`src/rtl/sha1_pkg.sv`:
```
// Shared SHA1 result-ordering definitions: dispatcher FSM states and tag/ROB sizing.
// Latency: none (types and constants only).
// Backpressure: n/a.
package sha1_pkg;

  // Dispatcher control states
  typedef enum logic [1:0] {
    ST_WAIT_INIT = 2'd0,
    ST_IDLE      = 2'd1,
    ST_ISSUE     = 2'd2
  } disp_state_e;

  // Defaults shared with the result reorder buffer so both sides agree on sizing
  localparam int SHA1_TAG_WIDTH       = 10;
  localparam int SHA1_MAX_OUTSTANDING = 1024;

endpackage

```
`src/rtl/sha1_rr_arbiter.sv`:
```
// Round-robin pick of one requesting engine, search starting after the last grant.
// Latency: grant is combinational from req; pointer updates on the clock after advance.
// Backpressure: none; grant is all-zero when nothing requests.
module sha1_rr_arbiter #(
  parameter int ENGINE_NUM = 4,
  parameter int IDX_W      = $clog2(ENGINE_NUM)
) (
  input  logic                  clk,
  input  logic                  rst_n,
  input  logic [ENGINE_NUM-1:0] req,
  input  logic                  advance,
  output logic [ENGINE_NUM-1:0] grant,
  output logic [IDX_W-1:0]      grant_idx
);

  logic [IDX_W-1:0] ptr_q;
  logic [IDX_W-1:0] ptr_d;
  logic [IDX_W-1:0] cand;
  logic             found;

  // First requester at or after the pointer, wrapping around the engine array
  always_comb begin
    grant     = '0;
    grant_idx = '0;
    found     = 1'b0;
    cand      = '0;
    for (int i = 0; i < ENGINE_NUM; i++) begin
      cand = IDX_W'((int'(ptr_q) + i) % ENGINE_NUM);
      if (!found && req[cand]) begin
        found     = 1'b1;
        grant_idx = cand;
      end
    end
    if (found) grant[grant_idx] = 1'b1;
  end

  // Move the pointer one past the engine just granted
  always_comb begin
    ptr_d = ptr_q;
    if (advance && found) begin
      ptr_d = (grant_idx == IDX_W'(ENGINE_NUM - 1)) ? '0 : grant_idx + 1'b1;
    end
  end

  // Priority pointer register; engine 0 is searched first after reset
  always_ff @(posedge clk) begin
    if (!rst_n) ptr_q <= '0;
    else        ptr_q <= ptr_d;
  end

endmodule

```
`src/rtl/sha1_tag_dispatch.sv`:
```
// Stamps upstream hash jobs with sequential tags and launches them round-robin on free SHA1 engines.
// Latency: accept in cycle N, engine launch strobe in N+1; at most one job per 2 cycles.
// Backpressure: job_ready low until init, when no engine is free or outstanding tags reach ROB depth.
// Optional statistics counters are built when SHA1_TAG_DISPATCH_STAT_EN is defined.
module sha1_tag_dispatch
  import sha1_pkg::*;
#(
  parameter int TAG_WIDTH       = SHA1_TAG_WIDTH,
  parameter int ENGINE_NUM      = 4,
  parameter int JOB_WIDTH       = 32,
  parameter int MAX_OUTSTANDING = SHA1_MAX_OUTSTANDING,
  parameter int CNT_WIDTH       = $clog2(MAX_OUTSTANDING + 1)
) (
  input  logic                  clk,
  input  logic                  rst_n,
  input  logic                  init_done,
  input  logic                  job_valid,
  input  logic [JOB_WIDTH-1:0]  job_data,
  output logic                  job_ready,
  input  logic [ENGINE_NUM-1:0] eng_busy,
  output logic [ENGINE_NUM-1:0] eng_start,
  output logic [JOB_WIDTH-1:0]  eng_data,
  output logic [TAG_WIDTH-1:0]  eng_tag,
  input  logic                  credit_ret,
  output logic [CNT_WIDTH-1:0]  outstanding,
  output logic                  credit_err,
  output logic [31:0]           stat_issue_cnt,
  output logic [31:0]           stat_stall_cnt
);

  localparam int IDX_W = $clog2(ENGINE_NUM);

  disp_state_e           state_q;
  logic [ENGINE_NUM-1:0] eng_start_q;
  logic [JOB_WIDTH-1:0]  eng_data_q;
  logic [TAG_WIDTH-1:0]  eng_tag_q;
  logic [TAG_WIDTH-1:0]  next_tag_q;
  logic [CNT_WIDTH-1:0]  outstanding_q;
  logic [CNT_WIDTH-1:0]  outstanding_d;
  logic                  credit_err_q;
  logic                  credit_err_d;

  logic [ENGINE_NUM-1:0] arb_grant;
  logic [IDX_W-1:0]      arb_idx;
  logic                  issue;
  logic                  can_issue;

  // The pointer advances at accept: the next accept can only happen after the
  // launch cycle, so the effect matches moving it at launch, and the grant is
  // frozen in eng_start_q regardless of later eng_busy changes.
  sha1_rr_arbiter #(
    .ENGINE_NUM (ENGINE_NUM),
    .IDX_W      (IDX_W)
  ) u_arb (
    .clk       (clk),
    .rst_n     (rst_n),
    .req       (~eng_busy),
    .advance   (job_ready),
    .grant     (arb_grant),
    .grant_idx (arb_idx)
  );

  assign issue     = (state_q == ST_ISSUE);
  // arb_grant is non-zero exactly when some engine is free
  assign can_issue = (outstanding_q < CNT_WIDTH'(MAX_OUTSTANDING)) && (|arb_grant);
  assign job_ready = (state_q == ST_IDLE) && job_valid && can_issue;

  // Control FSM with registered launch outputs
  always_ff @(posedge clk) begin
    if (!rst_n) begin
      state_q     <= ST_WAIT_INIT;
      eng_start_q <= '0;
      eng_data_q  <= '0;
      eng_tag_q   <= '0;
      next_tag_q  <= '0;
    end else begin
      eng_start_q <= '0;
      case (state_q)
        ST_WAIT_INIT: begin
          if (init_done) state_q <= ST_IDLE;
        end
        ST_IDLE: begin
          if (job_ready) begin
            eng_start_q <= ENGINE_NUM'(1) << arb_idx;
            eng_data_q  <= job_data;
            eng_tag_q   <= next_tag_q;
            state_q     <= ST_ISSUE;
          end
        end
        ST_ISSUE: begin
          next_tag_q <= next_tag_q + 1'b1;
          state_q    <= ST_IDLE;
        end
        default: state_q <= ST_WAIT_INIT;
      endcase
    end
  end

  // Outstanding tag count: issue adds, credit removes; a credit with nothing
  // outstanding (and no launch this cycle) is an upstream error, latched sticky
  always_comb begin
    outstanding_d = outstanding_q;
    credit_err_d  = credit_err_q;
    if (issue && !credit_ret) begin
      outstanding_d = outstanding_q + 1'b1;
    end else if (!issue && credit_ret) begin
      if (outstanding_q == '0) credit_err_d  = 1'b1;
      else                     outstanding_d = outstanding_q - 1'b1;
    end
  end

  // Credit bookkeeping registers
  always_ff @(posedge clk) begin
    if (!rst_n) begin
      outstanding_q <= '0;
      credit_err_q  <= 1'b0;
    end else begin
      outstanding_q <= outstanding_d;
      credit_err_q  <= credit_err_d;
    end
  end

  // The strobe is masked while reset is held so a job caught mid-launch by
  // reset never reaches an engine
  assign eng_start   = eng_start_q & {ENGINE_NUM{rst_n}};
  assign eng_data    = eng_data_q;
  assign eng_tag     = eng_tag_q;
  assign outstanding = outstanding_q;
  assign credit_err  = credit_err_q;

`ifdef SHA1_TAG_DISPATCH_STAT_EN
  logic [31:0] stat_issue_q;
  logic [31:0] stat_stall_q;
  logic        stall;

  assign stall = (state_q == ST_IDLE) && job_valid && !job_ready;

  // Saturating issue and stall statistics
  always_ff @(posedge clk) begin
    if (!rst_n) begin
      stat_issue_q <= '0;
      stat_stall_q <= '0;
    end else begin
      if (issue && !(&stat_issue_q)) stat_issue_q <= stat_issue_q + 32'd1;
      if (stall && !(&stat_stall_q)) stat_stall_q <= stat_stall_q + 32'd1;
    end
  end

  assign stat_issue_cnt = stat_issue_q;
  assign stat_stall_cnt = stat_stall_q;
`else
  assign stat_issue_cnt = '0;
  assign stat_stall_cnt = '0;
`endif

endmodule

```
`config.mk`:
```
export PLATFORM = asap7
export DESIGN_NAME = sha1_tag_dispatch
export DESIGN_NICKNAME = d
export VERILOG_FILES = /design/src/rtl/sha1_pkg.sv /design/src/rtl/sha1_rr_arbiter.sv /design/src/rtl/sha1_tag_dispatch.sv
export SDC_FILE = /design/constraint.sdc
export NUM_CORES = 1
export LEC_CHECK = 0
export ABC_CLOCK_PERIOD_IN_PS = 340
export BUFFER_PORTS_ARGS = -buffer_cell BUFx4_ASAP7_75t_R
export CAP_MARGIN = 20
export CORE_AREA = 1 1 11.5 11.7
export CORNER = BC
export CTS_CLUSTER_SIZE = 14
export DETAILED_ROUTE_END_ITERATION = 8
export DIE_AREA = 0 0 12.5 12.7
export PLACE_DENSITY = 0.8
export SYNTH_ARGS = -nofsm -noshare
export SYNTH_HDL_FRONTEND = slang
export SYNTH_SLANG_ARGS = --single-unit
```
`constraint.sdc`:
```
# times in ps, capacitances in fF
create_clock -name clk -period 340 [get_ports clk]
set_input_delay 68 -clock clk [delete_from_list [all_inputs] [get_ports clk]]
set_output_delay 68 -clock clk [all_outputs]
set_load 10 [all_outputs]
```
==> impl_results.md, run 1 <==
* Vias in the first global route at 3,718
* CTS H-tree depth at 3
* CP max FO at 9
* Max-slew violation count at 0
* Post-Route WL at 1070 um
* RD Place Congestion at ~0.56
* Worst slew margin at 67.1%
* HPWL Detailed at 837 um
* Ratio of cells with drive above 1 in the final layout at 32.3%
* RSZ-0062 raised after global routing: false
* DR iter-0 viols at 126
* Most common cell after layout, fill and taps aside: BUFx4
* Worst hold path startpoint: job_data[27]
* Leakage Power at 0.0381 uW
* Synth warnings at 1
* Max-Cap Viols at 0
* Clock buffer depth at 2
* CTS root buffer: BUFx2
* Critical R2R Launch: state_q[1]
* Vias/cell at 6.21
* Worst setup path class: reg -> reg
* GRT Overall Usage at 8.30%
* Tot Pwr at 1330 uW
* TritonCTS buffer count at 9
* CTS tree: built
* DRC errors left at 0
* Die Wd at 12.5 um
* Fin crit period at 301 ps
* CTS Hold Bufs at 0
* Cell area after synthesis at 53.5 sq um
* Least-Margin Pin Slew at 105 ps
* CTS sink cnt at 72
* Status: finished clean
* # resized after CTS at 0
* Critical Path Sink Type: flip-flop
* VDD IR max at 8.12 mV
* Final Skew at 4.24 ps
* Worst path required time at slightly below 400 ps
* Num rows at 39
* Hold Fails Final Rpt at 0
* Post-synthesis cell count at 431
* Core area at 110 sq um
* GR Overflow Total at 0
* Final worst-path setup slack at 38.9 ps
* Antenna Diode Count at 0
* R2R depth at 10
* #FFs+latches synth at 72
* Synth Flop Type: DFFHQNx1
* Final Hold Slack at about 37 ps
* DR pass1 iterations at 4
* Crit start category: flip-flop
* Dpl ws at 20.6 ps
* Die Span Y at 12.7 um
* Pwr Density at 20,600 mW/mm^2
* First-pass GRT wire length at 1710 um
* Post-synth cell types at between 40 and 50
* Vias at 3,760
* Setup TNS Final at 0 ps
* Post-synthesis async set-or-reset flop share at 0%
* Die area at 159 sq um
* Most frequent cells in the layout: BUFx4 (99), DFFHQNx1 (72), INVx1 (66), TIELOx1 (64), AO22x1 (34)
* Worst Hold Class: in -> reg
* Seq/Total Area, Yosys at around two fifths
* WL per Instance at 1.77 um
* Tcrit/Tclk final at 88.6%
* Average cell area after synthesis at 0.124 sq um
* Worst Setup EP: outstanding[8]
* Area growth syn-to-layout at 20.7%
* Yosys top cell area share at 39.3%
* IO Pins at 164
* Synth area leaders: DFFHQNx1 (39%), BUFx2 (11%), AO22x1 (8.3%), INVx1 (5.4%), NAND2x1 (3.3%)
* Final setup violation count at 0
* Dominant cell type by area after synthesis: DFFHQNx1
* Clock latency at the later pin of the worst-skew pair at 48 ps
* Setup crit start: state_q[1]
* Starting density of the core at 48.7%
* Clk slew on worst S/H paths at between 30 and 40 ps
* Worst Path Arrival at between 300 and 400 ps
* Max Clk Rate at 3.32 GHz
* # Post-CTS Setup Buffers at 0
* Reg2reg setup slack at 39 ps
* I/O Buffers at 99
* Post-layout nets at approximately 560
* Largest net degree at the start of global routing at 37
* FF-to-FF End: outstanding[8]
* Antenna viol nets, final at 0
worst min path at each step:
| stage | to | slack [ps] | depth (start not counted) |
|---|---|---|---|
| finish | eng_data[27] | 37 | 2 |
| floorplan | eng_tag[0] | 35 | 1 |
| detailed placement | eng_tag[9] | 36 | 1 |
| global placement | eng_tag[6] | 36 | 1 |
| global route | eng_data[10] | 31 | 2 |
| CTS | eng_data[5] | 35 | 2 |
through the flow:
stage	cells	instance area, sq um	utilization (%)
5_1_grt	605	64.5	58.8
6_report	605	64.5	58.8
4_1_cts	605	64.5	58.8
3_5_place_dp	589	62.5	57.0
3_3_place_gp	589	62.5	57.0
2_1_floorplan	494	56.2	-
kinds of logic after synthesis:
kind of cell / synth area share, %
and+or+nand+nor: 17.3
other: 0.0818
AOI/OAI and AO/OA: 21.9
adders and majority gates: 0.382
buffers and inverters: 18.0
DFF: 39.3
xor gates and xnor gates: 3.00
registers in the layout (all words and copies together) (netlist names):
name / cells
next_tag_q: 10
u_arb.ptr_q: 2
credit_err: 1
eng_data: 32
eng_tag: 10
eng_start_q: 4
outstanding: 11
state_q: 2
cell type report:
class | instances | area (sq um)
repair buffers | 103 | 10.5
well taps | 78 | 2.27
multi-input cells | 201 | 22.8
clock buffers | 12 | 1.44
tie cells | 64 | 2.80
fillers | 595 | 45.2
inverters | 71 | 3.22
flip-flops and latches | 72 | 21.0
clock inverters | 4 | 0.569
critical path, stage by stage, from the launching register on:
cell	delay, ps
DFFHQNx1	62
INVx3	21
AND3x2	26
INVx2	8
FAx1	40
NOR2x1	14
OR4x1	30
AO221x1	28
AO32x1	23
AO221x1	20
OA211x2	25
power by group:
group	internal [uW]	total (uW)	switching, uW	leakage [uW]
logic	271	657	386	0.0248
clock network	110	238	127	0.00144
registers	382	437	55.2	0.0118
Yosys cell counts (2+ instances only):
master and instances:
BUFx2 81, DFFHQNx1 72, INVx1 66, AO22x1 34
NAND2x1 20, AND3x1 17, AND2x2 15, AO21x1 11
OAI22x1 11, OAI21x1 10, OR3x1 9, AND4x1 8
NOR2x1 7, OR4x1 7, XNOR2x2 7, AO221x1 5
OA211x2 5, OA21x2 5, OR2x2 5, AO32x1 3
BUFx3 3, INVx2 3, NAND3x1 3, OR5x1 3
XOR2x2 3, AOI211x1 2, AOI22x1 2
per-layer routing:
| layer | up-vias | GRT usage (%) | wire length, um |
|---|---|---|---|
| M4 | 97 | 6.67 | 174 |
| M1 | 1491 | - | - |
| M7 | - | 0 | 0 |
| M3 | 299 | 15.2 | 471 |
| M5 | 0 | 3.01 | 52 |
| M6 | 0 | 0 | 0 |
| M2 | 1873 | 16.4 | 370 |
No activity file was read; power rests on OpenSTA's default activity.
==> run 2, diff against run 1 <==
--- a/config.mk
+++ b/config.mk
@@ -14,6 +14,7 @@
 export DETAILED_ROUTE_END_ITERATION = 8
 export DIE_AREA = 0 0 12.5 12.7
 export PLACE_DENSITY = 0.8
+export RECOVER_POWER = 25
 export SYNTH_ARGS = -nofsm -noshare
 export SYNTH_HDL_FRONTEND = slang
 export SYNTH_SLANG_ARGS = --single-unit
==> run 2 against run 1 <==
Net effect: worst setup slack worse by 0.48 ps; clock-buffer cell count stayed put; clock power hardly changed; fmax is 0.16% lower; combinational power is 0.8% lower; critical endpoint unchanged; global-route usage stayed put; clock skew hardly changed; design area is 1.2% lower; via count is 0.48% lower; sequential cell count stayed put.
==> impl_results.md, run 2 (synthesis gave the netlist of run 1 again) <==
* Area of the multi-input gates at 22.8 sq um (unchanged)
* GR Overflow Total at 0 (unchanged)
* Design Area, Final at 63.8 sq um (-1.2%)
* CP cell instances: INVx3 > AND3x2 > INVx2 > FAx1 > NOR2x1 > OR4x1 > AO221x1 > AO32x1 > AO221x1 > OA211x2
* Final worst-path setup slack at 38.5 ps (-0.478 ps)
* Hold depth at 2 (unchanged)
* # resized after CTS at 0 (unchanged)
* GRT Overall Usage at 8.30% (unchanged)
* Leakage Power at 0.0371 uW (-2.4%)
* Clock latency at the later pin of the worst-skew pair at 48 ps (about the same)
* First-pass GRT wire length at 1710 um (unchanged)
* Post-Route WL at 1070 um (about the same)
* I/O Buffers at 99 (unchanged)
* TritonCTS buffer count at 9 (unchanged)
* CP dominant cell by count: AO221x1
* Die area at 159 sq um (unchanged)
* Core area at 110 sq um (unchanged)
* Die Wd at 12.5 um (unchanged)
* Worst setup path class: reg -> reg
* Critical Path Stages at 10 (unchanged)
* CTS tree: built
* Tcrit/Tclk final at 88.7% (+0.14 points)
* VDD IR max at 8.03 mV (-1.1%)
* Worst slew margin at 67.1% (-0.075 points)
* CP Buf/Inv Count at 2 (unchanged)
* Ratio of cells with drive above 1 in the final layout at 32.1% (-0.19 points)
* DP Area at 62.5 sq um (unchanged)
* Starting density of the core at 48.7% (unchanged)
* DRC errors left at 0 (unchanged)
* Clk slew on worst S/H paths at 30 ps (about the same)
* Crit start category: flip-flop
* WL per Instance at 1.77 um (about the same)
* Slowest CP cell: DFFHQNx1
* CP max FO at 9 (unchanged)
* Worst Hold Class: in -> reg
* Die Span Y at 12.7 um (unchanged)
* Final Hold Slack at 36.7 ps (+0.111 ps)
* Num rows at 39 (unchanged)
* Pwr Density at 20,800 mW/mm^2 (+0.75%)
* Sequential Area at 21.0 sq um (unchanged)
* Worst Path Arrival at 348 ps (about the same)
* CTS sink cnt at 72 (unchanged)
* Vias/cell at 6.19 (-0.48%)
* Most frequent cells in the layout: BUFx4 (75), DFFHQNx1 (72), INVx1 (67), TIELOx1 (64)
* Vias at 3,742 (-0.48%)
* CTS Hold Bufs at 0 (unchanged)
* CTS root buffer: BUFx2
* RSZ-0062 raised after global routing: false
* Max-Cap Viols at 0 (unchanged)
* Largest net degree at the start of global routing at 37 (unchanged)
* Final setup violation count at 0 (unchanged)
* R2R depth at 10 (unchanged)
* Hold Fails Final Rpt at 0 (unchanged)
* Area growth syn-to-layout at 19.3%
* Max reg flops at 32 (unchanged)
* CTS H-tree depth at 3 (unchanged)
* Worst path max stage delay at 62 ps (about the same)
* Worst path required time at 386 ps (about the same)
* CP top delay family: compound AO/OA/AOI/OAI gates
* DR iter-0 viols at 117 (-7.1%)
* Critical R2R Launch: state_q[1]
* Setup TNS Final at 0 ps (unchanged)
* Antenna viol nets, final at 0 (unchanged)
* Final Skew at 4.22 ps (-0.0178 ps)
* Max Clk Rate at 3.32 GHz (-0.16%)
* Max-slew violation count at 0 (unchanged)
* Setup crit start: state_q[1]
* Clock buffer depth at 2 (unchanged)
* Most common cell after layout, fill and taps aside: BUFx4
* Reg2reg setup slack at 38 ps (about the same)
* RD Place Congestion at 0.563 (unchanged)
* FF-to-FF End: outstanding[8]
* Core Util, Final at 58.1% (-0.69 points)
* Vias in the first global route at 3,718 (unchanged)
* Least-Margin Pin Slew at 105 ps (+0.240 ps)
* # Post-CTS Setup Buffers at 0 (unchanged)
* Dpl ws at 20.6 ps (unchanged)
* Status: finished clean
* Fin crit period at 302 ps (+0.478 ps)
* DR pass1 iterations at 3 (-1)
* Worst Setup EP: outstanding[8]
* IO Pins at 164 (unchanged)
* HPWL Detailed at 837 um (unchanged)
* Antenna Diode Count at 0 (unchanged)
* FILL cells at 609 (+2.4%)
* Critical Path Sink Type: flip-flop
* Post-layout nets at 564 (unchanged)
run 2: cell count changes in the layout (fill, tap and decap cells not counted):
cell	before	now
BUFx4	99	75
BUFx2	9	34
INVx1	66	67
INVx4	1	0
BUFx3	4	3
run 2: final cells by class:
type	count	share of cell area, %
multi-input cells	201	35.7
flip-flops and latches	72	32.9
repair buffers	103	15.3
inverters	71	4.98
tie cells	64	4.39
well taps	78	3.57
clock buffers	12	2.26
clock inverters	4	0.891
run 2: per-layer routing:
metal / global-route usage, % / wire, um
M7: 0 / 0
M3: 15.2 / 475
M4: 6.67 / 171
M5: 3.01 / 52
M6: 0 / 0
M2: 16.4 / 368
run 2: worst reg2reg max path: stages, from the launching register on:
cell and delay [ps]:
DFFHQNx1 62, INVx3 22, AND3x2 27, INVx2 8
FAx1 41, NOR2x1 15, OR4x1 30, AO221x1 28
AO32x1 23, AO221x1 20, OA211x2 25
run 2: report_power, final:
| part | internal [uW] | leakage, uW | total (uW) | switching (uW) |
|---|---|---|---|---|
| logic | 266 | 0.0239 | 652 | 386 |
| clock network | 110 | 0.00144 | 237 | 127 |
| registers | 382 | 0.0118 | 437 | 55.0 |
| total | 758 | 0.0371 | 1330 | 567 |
run 2: how the worst min path moves through the flow:
stage | startpoint | slack [ps] | endpoint
2_1_floorplan | eng_tag[0] | 35 | eng_tag[0]
3_3_place_gp | eng_tag[6] | 36 | eng_tag[6]
3_5_place_dp | eng_tag[9] | 36 | eng_tag[9]
4_1_cts | job_data[5] | 35 | eng_data[5]
5_1_grt | job_data[10] | 31 | eng_data[10]
6_report | job_data[27] | 37 | eng_data[27]
run 2: stage by stage:
stage	total power (uW)	std cells
2_1_floorplan	1020	494
3_3_place_gp	1100	589
3_5_place_dp	1100	589
4_1_cts	1330	605
5_1_grt	1360	605
6_report	1330	605
==> run 3, diff against run 2 <==
--- a/config.mk
+++ b/config.mk
@@ -5,15 +5,16 @@
 export SDC_FILE = /design/constraint.sdc
 export NUM_CORES = 1
 export LEC_CHECK = 0
+export ABC_AREA = 1
 export ABC_CLOCK_PERIOD_IN_PS = 340
 export BUFFER_PORTS_ARGS = -buffer_cell BUFx4_ASAP7_75t_R
 export CAP_MARGIN = 20
-export CORE_AREA = 1 1 11.5 11.7
+export CORE_AREA = 1 1 11.6 11.8
 export CORNER = BC
 export CTS_CLUSTER_SIZE = 14
 export DETAILED_ROUTE_END_ITERATION = 8
-export DIE_AREA = 0 0 12.5 12.7
-export PLACE_DENSITY = 0.8
+export DIE_AREA = 0 0 12.6 12.8
+export PLACE_DENSITY = 0.81
 export RECOVER_POWER = 25
 export SYNTH_ARGS = -nofsm -noshare
 export SYNTH_HDL_FRONTEND = slang
==> run 3 against run 2 <==
Net effect: largest power group unchanged; register-to-register slack gained 34 ps; global-route usage is 0.30 points lower; clock skew is 0.18 ps higher; hold slack worse by 0.24 ps; largest cell class unchanged; first-iteration DRC count decreased by 44%.
==> impl_results.md, run 3 <==
* Most common cell after layout, fill and taps aside: INVx1
* Least-Margin Pin Slew at 95.8 ps (-9.60 ps)
* CTS tree: built
* Pwr Density at 19,100 mW/mm^2 (-7.9%)
* WL per Instance at 1.66 um (-5.8%)
* Fin crit period at 307 ps (+5.65 ps)
* Post-layout nets at 593 (+5.1%)
* RD Place Congestion at 0.550 (-2.3%)
* FILL cells at 622 (+2.1%)
* Setup TNS Final at 0 ps (unchanged)
* Clock buffer depth at 2 (unchanged)
* Critical Path Stages at 6 (-4)
* I/O Buffers at 99 (unchanged)
* Vias/cell at 5.99 (-3.1%)
* Post-synth top cells: INVx1 (84), DFFHQNx1 (72), BUFx2 (70)
* Critical Path Sink Type: primary output
* Synth area leaders: DFFHQNx1 (37%), AO22x2 (10%), BUFx2 (9.1%), INVx1 (6.6%), OA21x2 (4.0%)
* Antenna Diode Count at 0 (unchanged)
* M4 Use GR at 3.52% (-3.1 points)
* Antenna viol nets, final at 0 (unchanged)
* Post-Route WL at 1050 um (-1.3%)
* Core area at 111 sq um (+1.0%)
* Most frequent cells in the layout: INVx1 (84), BUFx4 (75), DFFHQNx1 (72), TIELOx1 (64), AO22x2 (39)
* DR pass1 iterations at 3 (unchanged)
* GRT Overall Usage at 8.01% (-0.30 points)
* CTS Hold Bufs at 0 (unchanged)
* Max-slew violation count at 0 (unchanged)
* R2R depth at 13 (+3)
* Worst Hold Class: in -> reg
* CP dominant cell by count: OA21x2
* IO Pins at 164 (unchanged)
* Die Span Y at 12.8 um (+0.79%)
* TritonCTS buffer count at 9 (unchanged)
* Leakage Power at 0.0404 uW (+8.8%)
* Hold Fails Final Rpt at 0 (unchanged)
* Sequential Area at 21.0 sq um (unchanged)
* Worst path max stage delay at 71 ps (+8 ps)
* Area growth syn-to-layout at 17.2%
* Final Skew at 4.41 ps (+0.182 ps)
* # Post-CTS Setup Buffers at 0 (unchanged)
* CP cell instances: NAND2x1 > OA21x2 > NOR2x2 > INVx2 > OA21x2 > BUFx4
* HPWL Detailed at 830 um (-0.82%)
* Dpl cells at 618 (+4.9%)
* Worst Path Arrival at 239 ps (-108 ps)
* Final setup violation count at 0 (unchanged)
* Ratio of cells with drive above 1 in the final layout at 39.0% (+7.0 points)
* CP top delay family: flip-flops
* Tot Pwr at 1260 uW (-5.1%)
* Die Wd at 12.6 um (+0.80%)
* Area of the multi-input gates at 24.4 sq um (+6.9%)
* Clock latency at the later pin of the worst-skew pair at 48 ps (about the same)
* Count leader, synth: INVx1
* Setup crit start: u_arb.ptr_q[0]
* DRC errors left at 0 (unchanged)
* Num rows at 39 (unchanged)
* Post-synthesis cell count at 459 (+6.5%)
* Vias in the first global route at 3,685 (-0.89%)
* VDD IR max at 8.94 mV (+11%)
* Seq/Total Area, Yosys at 37.4% (-1.8 points)
* Max reg flops at 32 (unchanged)
* CTS H-tree depth at 3 (unchanged)
* Clk slew on worst S/H paths at 30 ps (about the same)
* Post-synthesis async set-or-reset flop share at 0% (unchanged)
* FF-to-FF End: outstanding[10]
* First-pass GRT wire length at 1690 um (-0.99%)
* Reg2reg setup slack at 72 ps (+34 ps)
* Largest net degree at the start of global routing at 45 (+22%)
* Worst path required time at 272 ps (-114 ps)
* CP max FO at 11 (+2)
* GR Util M2 at 18.0% (+1.7 points)
* CTS root buffer: BUFx2
* Starting density of the core at 50.6% (+1.9 points)
* Synth warnings at 1 (unchanged)
* DR iter-0 viols at 66 (-44%)
* Average cell area after synthesis at 0.122 sq um (-1.5%)
* GRT busiest layer: M2
* M3 Usage GRT at 14.2% (-1.0 points)
* Hold depth at 2 (unchanged)
* Worst Setup EP: job_ready
* Yosys top cell area share at 37.4% (-1.8 points)
* Max Clk Rate at 3.26 GHz (-1.8%)
* Crit start category: flip-flop
* Final Hold Slack at 36.5 ps (-0.244 ps)
* Die area at 161 sq um (+1.6%)
* # resized after CTS at 0 (unchanged)
* Vias at 3,798 (+1.5%)
* CTS sink cnt at 72 (unchanged)
* GR Overflow Total at 0 (unchanged)
* Worst setup path class: reg -> out
* RSZ-0062 raised after global routing: false
* Non-Filler Instances at 634 (+4.8%)
* CP Buf/Inv Count at 2 (unchanged)
* Max-Cap Viols at 0 (unchanged)
* Post-synth cell types at 36 (-12%)
* Synth Flop Type: DFFHQNx1
* Critical R2R Launch: state_q[1]
* Cell area after synthesis at 56.1 sq um (+4.9%)
* #FFs+latches synth at 72 (unchanged)
* Worst slew margin at 70.1% (+3.0 points)
* Slowest CP cell: DFFHQNx1
* Status: finished clean
* Dominant cell type by area after synthesis: DFFHQNx1
* Tcrit/Tclk final at 90.4% (+1.7 points)
## run 3: metrics by stage
step	utilization, %	cell area, sq um	worst slack [ps]
after floorplan	-	58.8	78.1
final	59.3	65.7	32.8
after global routing	59.3	65.7	23.2
after global placement	58.4	64.7	69.1
after CTS	60.0	66.5	31.9
after detailed placement	58.4	64.7	64.9
## run 3: where the power goes
part	leakage (uW)	internal (uW)	switching (uW)
Clock	0.00139	104	124
Sequential	0.0118	381	38.8
Combinational	0.0273	230	380
## run 3: logic make-up after synthesis
kind of cell | count (synthesis) | share of synthesized area, %
compound gates | 107 | 23.2
xor+xnor | 14 | 4.06
fa+ha+maj | 1 | 0.364
buf+inv | 171 | 18.9
flops | 72 | 37.4
other cells | 1 | 0.0780
simple gates | 93 | 15.9
## run 3: layout make-up
class	count	area share [%]
multi-input combinational	215	37.1
clock inverter	5	0.643
inverter	90	6.32
clock buffer	11	2.02
tie	64	4.26
timing repair buffer	99	14.3
sequential	72	31.9
tap	78	3.46
## run 3: how the worst min path moves through the flow
stage                       startpoint            to  slack (ps)
after floorplan             eng_tag[1]    eng_tag[1]          35
after global placement      eng_tag[1]    eng_tag[1]          36
after detailed placement    eng_tag[1]    eng_tag[1]          36
after CTS                 job_data[17]  eng_data[17]          35
after global routing       job_data[2]   eng_data[2]          32
final                     job_data[17]  eng_data[17]          36
## run 3: metal layers
metal / routed length, um / share of wire [%] / up-vias
M7: 0 / 0 / -
M6: 0 / 0 / 0
M5: 63 / 6.0 / 0
M4: 119 / 11 / 88
M3: 453 / 43 / 245
M2: 417 / 40 / 1961
M1: - / - / 1504
